$ cat src/rtl/silife_max7219_pkg.sv
// Shared MAX7219 register map, read-port config packing and receiver state type.
// Used by both the matrix driver and the receive-side chain model.
package silife_max7219_pkg;

  localparam logic [3:0] REG_NOOP      = 4'h0;
  localparam logic [3:0] REG_DIGIT0    = 4'h1;
  localparam logic [3:0] REG_DIGIT1    = 4'h2;
  localparam logic [3:0] REG_DIGIT2    = 4'h3;
  localparam logic [3:0] REG_DIGIT3    = 4'h4;
  localparam logic [3:0] REG_DIGIT4    = 4'h5;
  localparam logic [3:0] REG_DIGIT5    = 4'h6;
  localparam logic [3:0] REG_DIGIT6    = 4'h7;
  localparam logic [3:0] REG_DIGIT7    = 4'h8;
  localparam logic [3:0] REG_DECODE    = 4'h9;
  localparam logic [3:0] REG_INTENSITY = 4'hA;
  localparam logic [3:0] REG_SCANLIMIT = 4'hB;
  localparam logic [3:0] REG_SHUTDOWN  = 4'hC;
  localparam logic [3:0] REG_TEST      = 4'hF;

  localparam int CFG_TEST_BIT      = 15;
  localparam int CFG_ENABLED_BIT   = 14;
  localparam int CFG_DECODE_BIT    = 13;
  localparam int CFG_SCAN_LSB      = 10;
  localparam int CFG_SCAN_W        = 3;
  localparam int CFG_INTENSITY_LSB = 6;
  localparam int CFG_INTENSITY_W   = 4;

  typedef enum logic [1:0] {
    RX_IDLE,
    RX_SHIFT,
    RX_COMMIT
  } rx_state_e;

  // Digit registers 0x1..0x8 map onto row slots 0..7.
  function automatic logic [2:0] digit_index(input logic [3:0] addr);
    return 3'(addr - REG_DIGIT0);
  endfunction

endpackage

$ cat src/rtl/silife_spi_slave_sync.sv
// SPI slave front end: input synchronisers, edge detection, frame FSM, shift register
// and saturating bit counter. Optional chain pass-through under SILIFE_MAX7219_RX_DOUT_EN.
module silife_spi_slave_sync
  import silife_max7219_pkg::*;
#(
  parameter int CHAIN       = 16,
  parameter int SYNC_STAGES = 2
) (
  input  logic                  clk,
  input  logic                  reset,
  input  logic                  cs,
  input  logic                  sck,
  input  logic                  mosi,
  output logic                  frame_end,
`ifdef SILIFE_MAX7219_RX_DOUT_EN
  output logic                  dout,
`endif
  output logic [15:0]           bit_count,
  output logic [16*CHAIN-1:0]   shift_data
);

  localparam int N  = 16 * CHAIN;
  localparam int SW = $clog2(SYNC_STAGES + 1);
  localparam logic [SW-1:0] SETTLE_DONE = SW'(SYNC_STAGES);

  logic [SYNC_STAGES-1:0] cs_sync;
  logic [SYNC_STAGES-1:0] sck_sync;
  logic [SYNC_STAGES-1:0] mosi_sync;
  logic                   cs_s;
  logic                   sck_s;
  logic                   mosi_s;
  logic                   sck_prev;
  logic                   sck_rise;
  logic [SW-1:0]          settle_q;
  logic                   armed_q;
  logic                   start;
  rx_state_e              state_q;
  rx_state_e              state_d;

  always_ff @(posedge clk or negedge reset) begin
    if (!reset) begin
      cs_sync   <= '1;
      sck_sync  <= '0;
      mosi_sync <= '0;
      sck_prev  <= 1'b0;
    end else begin
      cs_sync   <= {cs_sync[SYNC_STAGES-2:0], cs};
      sck_sync  <= {sck_sync[SYNC_STAGES-2:0], sck};
      mosi_sync <= {mosi_sync[SYNC_STAGES-2:0], mosi};
      sck_prev  <= sck_s;
    end
  end

  assign cs_s     = cs_sync[SYNC_STAGES-1];
  assign sck_s    = sck_sync[SYNC_STAGES-1];
  assign mosi_s   = mosi_sync[SYNC_STAGES-1];
  assign sck_rise = sck_s & ~sck_prev;

  // The synchroniser reset value reads as "CS high", so arming waits until the chain
  // holds real samples; a CS held low across reset release never starts a frame.
  always_ff @(posedge clk or negedge reset) begin
    if (!reset) begin
      settle_q <= '0;
      armed_q  <= 1'b0;
      state_q  <= RX_IDLE;
    end else begin
      if (settle_q != SETTLE_DONE) settle_q <= settle_q + SW'(1);
      if (start) armed_q <= 1'b0;
      else if (settle_q == SETTLE_DONE && cs_s) armed_q <= 1'b1;
      state_q <= state_d;
    end
  end

  always_comb begin
    state_d   = state_q;
    start     = 1'b0;
    frame_end = 1'b0;
    unique case (state_q)
      RX_IDLE: begin
        if (armed_q && !cs_s) begin
          state_d = RX_SHIFT;
          start   = 1'b1;
        end
      end
      RX_SHIFT: begin
        if (cs_s) begin
          state_d   = RX_COMMIT;
          frame_end = 1'b1;
        end
      end
      RX_COMMIT: state_d = RX_IDLE;
      default:   state_d = RX_IDLE;
    endcase
  end

  always_ff @(posedge clk or negedge reset) begin
    if (!reset) begin
      shift_data <= '0;
      bit_count  <= '0;
    end else if (start) begin
      bit_count <= '0;
    end else if (state_q == RX_SHIFT && !cs_s && sck_rise) begin
      shift_data <= {shift_data[N-2:0], mosi_s};
      if (bit_count != 16'hffff) bit_count <= bit_count + 16'd1;
    end
  end

`ifdef SILIFE_MAX7219_RX_DOUT_EN
  logic sck_fall;
  assign sck_fall = ~sck_s & sck_prev;

  always_ff @(posedge clk or negedge reset) begin
    if (!reset) dout <= 1'b0;
    else if (sck_fall) dout <= shift_data[N-1];
  end
`endif

endmodule

$ cat src/rtl/silife_max7219_rx.sv
// MAX7219-compatible daisy-chain receiver: decodes each device's word on CS rise.
// Optional o_dout chain pass-through enabled by SILIFE_MAX7219_RX_DOUT_EN.
module silife_max7219_rx
  import silife_max7219_pkg::*;
#(
  parameter int CHAIN       = 16,
  parameter int SYNC_STAGES = 2,
  localparam int DEV_W      = (CHAIN > 1) ? $clog2(CHAIN) : 1
) (
  input  logic             clk,
  input  logic             reset,
  input  logic             i_cs,
  input  logic             i_sck,
  input  logic             i_mosi,
  input  logic [DEV_W-1:0] i_rd_dev,
  input  logic [2:0]       i_rd_row,
  output logic [7:0]       o_rd_row_data,
  output logic [15:0]      o_rd_cfg,
  output logic             o_commit,
  output logic             o_frame_err,
`ifdef SILIFE_MAX7219_RX_DOUT_EN
  output logic             o_dout,
`endif
  output logic [15:0]      o_bit_count
);

  logic                 frame_end;
  logic                 frame_ok;
  logic                 commit_ok;
  logic [16*CHAIN-1:0]  shift_data;
  logic [7:0]           rows_q      [CHAIN][8];
  logic [CHAIN-1:0]     test_q;
  logic [CHAIN-1:0]     enabled_q;
  logic [CHAIN-1:0]     decode_q;
  logic [2:0]           scan_q      [CHAIN];
  logic [3:0]           intensity_q [CHAIN];

  silife_spi_slave_sync #(
    .CHAIN       (CHAIN),
    .SYNC_STAGES (SYNC_STAGES)
  ) u_sync (
    .clk        (clk),
    .reset      (reset),
    .cs         (i_cs),
    .sck        (i_sck),
    .mosi       (i_mosi),
    .frame_end  (frame_end),
`ifdef SILIFE_MAX7219_RX_DOUT_EN
    .dout       (o_dout),
`endif
    .bit_count  (o_bit_count),
    .shift_data (shift_data)
  );

  assign frame_ok  = (o_bit_count != 16'd0) && (o_bit_count[3:0] == 4'd0);
  assign commit_ok = frame_end && frame_ok;

  // Registers update on the same edge that raises o_commit, so the read port already
  // shows the new frame while the pulse is high. Device 0 holds the last word shifted in.
  always_ff @(posedge clk or negedge reset) begin
    if (!reset) begin
      for (int k = 0; k < CHAIN; k++) begin
        for (int r = 0; r < 8; r++) rows_q[k][r] <= '0;
        scan_q[k]      <= '0;
        intensity_q[k] <= '0;
      end
      test_q      <= '0;
      enabled_q   <= '0;
      decode_q    <= '0;
      o_commit    <= 1'b0;
      o_frame_err <= 1'b0;
    end else begin
      o_commit <= commit_ok;
      if (frame_end) o_frame_err <= !frame_ok;
      if (commit_ok) begin
        for (int k = 0; k < CHAIN; k++) begin
          case (shift_data[16*k+8 +: 4])
            REG_NOOP: ;
            REG_DIGIT0, REG_DIGIT1, REG_DIGIT2, REG_DIGIT3,
            REG_DIGIT4, REG_DIGIT5, REG_DIGIT6, REG_DIGIT7:
              rows_q[k][digit_index(shift_data[16*k+8 +: 4])] <= shift_data[16*k +: 8];
            REG_DECODE:    decode_q[k]    <= |shift_data[16*k +: 8];
            REG_INTENSITY: intensity_q[k] <= shift_data[16*k +: 4];
            REG_SCANLIMIT: scan_q[k]      <= shift_data[16*k +: 3];
            REG_SHUTDOWN:  enabled_q[k]   <= shift_data[16*k];
            REG_TEST:      test_q[k]      <= shift_data[16*k];
            default: ;
          endcase
        end
      end
    end
  end

  assign o_rd_row_data = rows_q[i_rd_dev][i_rd_row];

  always_comb begin
    o_rd_cfg                                              = '0;
    o_rd_cfg[CFG_TEST_BIT]                                = test_q[i_rd_dev];
    o_rd_cfg[CFG_ENABLED_BIT]                             = enabled_q[i_rd_dev];
    o_rd_cfg[CFG_DECODE_BIT]                              = decode_q[i_rd_dev];
    o_rd_cfg[CFG_SCAN_LSB +: CFG_SCAN_W]                  = scan_q[i_rd_dev];
    o_rd_cfg[CFG_INTENSITY_LSB +: CFG_INTENSITY_W]        = intensity_q[i_rd_dev];
  end

endmodule

$ cat config.mk
export PLATFORM = asap7
export DESIGN_NAME = silife_max7219_rx
export DESIGN_NICKNAME = d
export VERILOG_FILES = /design/src/rtl/silife_max7219_pkg.sv /design/src/rtl/silife_spi_slave_sync.sv /design/src/rtl/silife_max7219_rx.sv
export SDC_FILE = /design/constraint.sdc
export NUM_CORES = 2
export LEC_CHECK = 0
export ABC_AREA = 1
export BUFFER_PORTS_ARGS = -buffer_cell BUFx2_ASAP7_75t_R
export CORE_ASPECT_RATIO = 1.75
export CORE_UTILIZATION = 35
export CORNER = BC
export CTS_BUF_LIST = BUFx2_ASAP7_75t_R BUFx4_ASAP7_75t_R BUFx8_ASAP7_75t_R
export DETAILED_ROUTE_END_ITERATION = 16
export PLACE_DENSITY = 0.57
export SLEW_MARGIN = 20
export SYNTH_ARGS = -nofsm -noshare
export SYNTH_HDL_FRONTEND = slang
export SYNTH_SLANG_ARGS = --single-unit
$ cat constraint.sdc
# times in ps, capacitances in fF
create_clock -name clk -period 325 [get_ports clk]
set_input_delay 65 -clock clk [delete_from_list [all_inputs] [get_ports clk]]
set_output_delay 65 -clock clk [all_outputs]
set_load 0.5 [all_outputs]
==> flow_summary.yaml <==
placement:
  routabilityCongestion: 0.646
  dp.final_hpwl_um: 30300
  place.port_buffers: 47
  placed_cell_area_um2: 1260
routing:
  vias_per_cell: 7.84
  wl_m3_um: 22000
  wire_per_inst_um: 3.59
  m2_length_um: 11600
  drtPass1Iterations: 4
  drt-total-wl_um: 38800
  routed-wl-m4_um: 2760
  dr_total_vias: 84600
  route.detailed.drc: 0
  drt_iter0_markers: 1906
  antenna_violating_nets_post_route: 0
sta:
  final_max_slew_viol_count: 0
  final_hold_viol_count: 0
  final_skew_ps: 9.70
  setup_viol: 18
  max_clock_freq_mhz: 2590
  timing.max_slew.rel_slack: 0.208
  unrepaired_setup_endpoints_after_global_routing: "yes"
  post-route-worst-setup-slack_ps: -61.7
  final_min_period_over_clock_period: 1.19
  final.min_clock_period_ps: 387
  tightest_slew_ps: 253
logic_synthesis:
  synth.ff_latch_count: 1466
  synthDistinctLibCells: 40
  synth_area_leader_cell: "DFFASRHQNx1_ASAP7_75t_R"
  synthCells: 8346
  post_synth_instance_area_um2: 1170
  synthFlopType: "DFFASRHQNx1_ASAP7_75t_R"
  yosysMostFrequentCell: "DFFASRHQNx1_ASAP7_75t_R"
  ys_top_cells_by_area: "DFFASRHQNx1_ASAP7_75t_R 48%, AO21x1_ASAP7_75t_R 10%, OAI21x1_ASAP7_75t_R 7.8%"
  top_cells_by_instance_count_after_synthesis: "1466 x DFFASRHQNx1_ASAP7_75t_R, 1361 x AO21x1_ASAP7_75t_R, 982 x NAND2x1_ASAP7_75t_R"
  synth.yosys.seq_area_share: 0.477
  synthArstFlopShare: 1.00
  post_syn_area_per_cell_um2: 0.140
  synth_top_area_frac: 0.477
  synth_warnings: 1
layout:
  layout-drive-gt1-share: 0.161
  synthToLayoutAreaGrowth_pct: 13.1
  design_area_um2: 1320
  antennaDiodeCount: 0
  num-nets-final: 9977
pwr:
  leakage_nw: 631
  cellPowerDensity_nw_per_um2: 9820
  worst_ir_drop_vdd_mv: 6.81
  post-layout-total-power_mw: 12.9
status:
  failed_checks: "setup timing"
  result_of_the_run: "finished with violations"
flow_run:
  max_cap_violations: 0
setup_path:
  arrival_ps: 322
  setup.worst_path.end_class: "output pin"
  critical_path_required_ps: 260
  timing.critical_path.from_type: "primary input"
  critPathMaxFanout: 10
  critical_path_class: "in -> out"
  setup.reg_to_reg.worst_slack_ps: 10
clocking:
  cts_buffer_depth: 4
  path_clk_slew_ps: 12
  clock-sinks: 1466
  clock_root_buffer: "BUFx8_ASAP7_75t_R"
  cts_tree: "done"
  clk_latency_ps: 101
  cts_made_buffers: 170
  cts-htree-levels: 4
die:
  core_um2: 3320
  die_width_um: 45.6
  design.die.area_um2: 3580
  die-height_um: 78.4
  num_rows: 282
  floorplan.initialDensity: 0.351
  top_level_ports: 54
global_route:
  grt_first_pass_wirelength_um: 52800
  globalRoutem3Util: 0.299
  grt_start_max_net_pins: 87
  first_global_vias: 72300
  grt.total_usage: 0.126
  grt_use_m4: 0.0185
  globalRoute.busiestLayer: "M3"
  m2_usage: 0.236
  global_route.overflow_total: 0
hold_path:
  min_path_type: "in -> reg"
[stage by stage]
step	std cells	worst slack (ps)	setup TNS [ps]	utilization	hold WS, ps
floorplan	9816	7.68	0	-	30.8
global placement	10400	-69.2	-642	0.378	31.4
detailed placement	10400	-67.7	-623	0.378	31.3
CTS	10700	-55.5	-603	0.394	1.51
global route	10800	-53.2	-688	0.397	12.7
finish	10800	-61.7	-730	0.397	18.8
[report_power, final]
| group | internal (mW) | switching (mW) |
|---|---|---|
| clock | 3.27 | 2.56 |
| sequential | 4.20 | 0.583 |
| combinational | 0.780 | 1.55 |
[kinds of logic (layout without fill, tap and decap cells)]
logic type	Yosys count	count (layout)	share of synthesized area
simple gates	2252	2252	0.173
other cells	2	1472	0.0000750
buf+inv	1559	1829	0.0793
xor+xnor	12	12	0.00165
flops	1466	1466	0.477
compound gates	3055	3055	0.269
[worst max-delay path: stages]
cell                 delay (ps)
BUFx12f_ASAP7_75t_R          11
BUFx12f_ASAP7_75t_R          16
BUFx12f_ASAP7_75t_R          27
BUFx4f_ASAP7_75t_R           25
AO21x1_ASAP7_75t_R           17
AO21x1_ASAP7_75t_R           18
NAND2x1_ASAP7_75t_R          17
AOI21x1_ASAP7_75t_R          10
OAI21x1_ASAP7_75t_R          11
AOI21x1_ASAP7_75t_R          14
OAI21x1_ASAP7_75t_R          14
NAND2x1_ASAP7_75t_R          16
BUFx3_ASAP7_75t_R            17
[final cells by class]
type	instances	area (µm²)
repair buffers	644	72.9
inverters	892	39.9
flip-flops and latches	1466	556
fillers	16000	2000
multi-input cells	5319	522
clock buffers	273	42.4
tie cells	1472	64.4
clock inverters	20	1.36
well taps	706	20.6
[what timing repair did]
action	in CTS	in global routing
setup endpoints to repair	29	105
endpoints found under the hold margin	89	0
pin swaps	83	103
resized for setup	99	134
setup buffers	28	50
hold buffers	18	0
cloned	1	9
[state kept, by name, summed over array words and instances, names as in the netlist, 16 cells and up]
signal / count
rows_q: 1024
u_sync.shift_data: 252
intensity_q: 64
scan_q: 48
decode_q: 16
enabled_q: 16
test_q: 16
u_sync.bit_count: 16
[layer usage]
layer	share of wire	up-vias
M1	-	28800
M2	0.30	49900
M3	0.57	5134
M4	0.071	688
M5	0.063	8
M6	0.00018	6
M7	0.00093	-
[final timing paths]
kind	start	endpoint	cells past startpoint
min reg2reg	u_sync.mosi_sync[0]	u_sync.mosi_sync[1]	1
max reg2reg	u_sync.state_q[1]	rows_q[637]	13
min	i_mosi	u_sync.mosi_sync[0]	5
min in group asynchronous	reset	rows_q[327]	5
max in group asynchronous	reset	rows_q[81]	6
max	i_rd_dev[0]	o_rd_row_data[4]	13
[placed cells by master, fill, tap and decap left out, drive strengths merged, types with 6 or more instances in the layout]
cell	netlist	final
NAND2	992	992
OAI21	783	783
AOI21	459	459
AOI211	40	40
AND3	103	103
XOR2	12	12
INV	892	912
TIEHI	1	1466
DFFASRHQN	1466	1466
OR5	46	46
OR4	8	8
OAI22	8	8
AO21	1361	1361
AND5	10	10
AND4	15	15
NOR2	934	934
OA21	383	383
NAND3	6	6
TIELO	1	6
BUF	667	917
AND2	134	134
AO221	11	11
(Power assumes the default switching activity.)
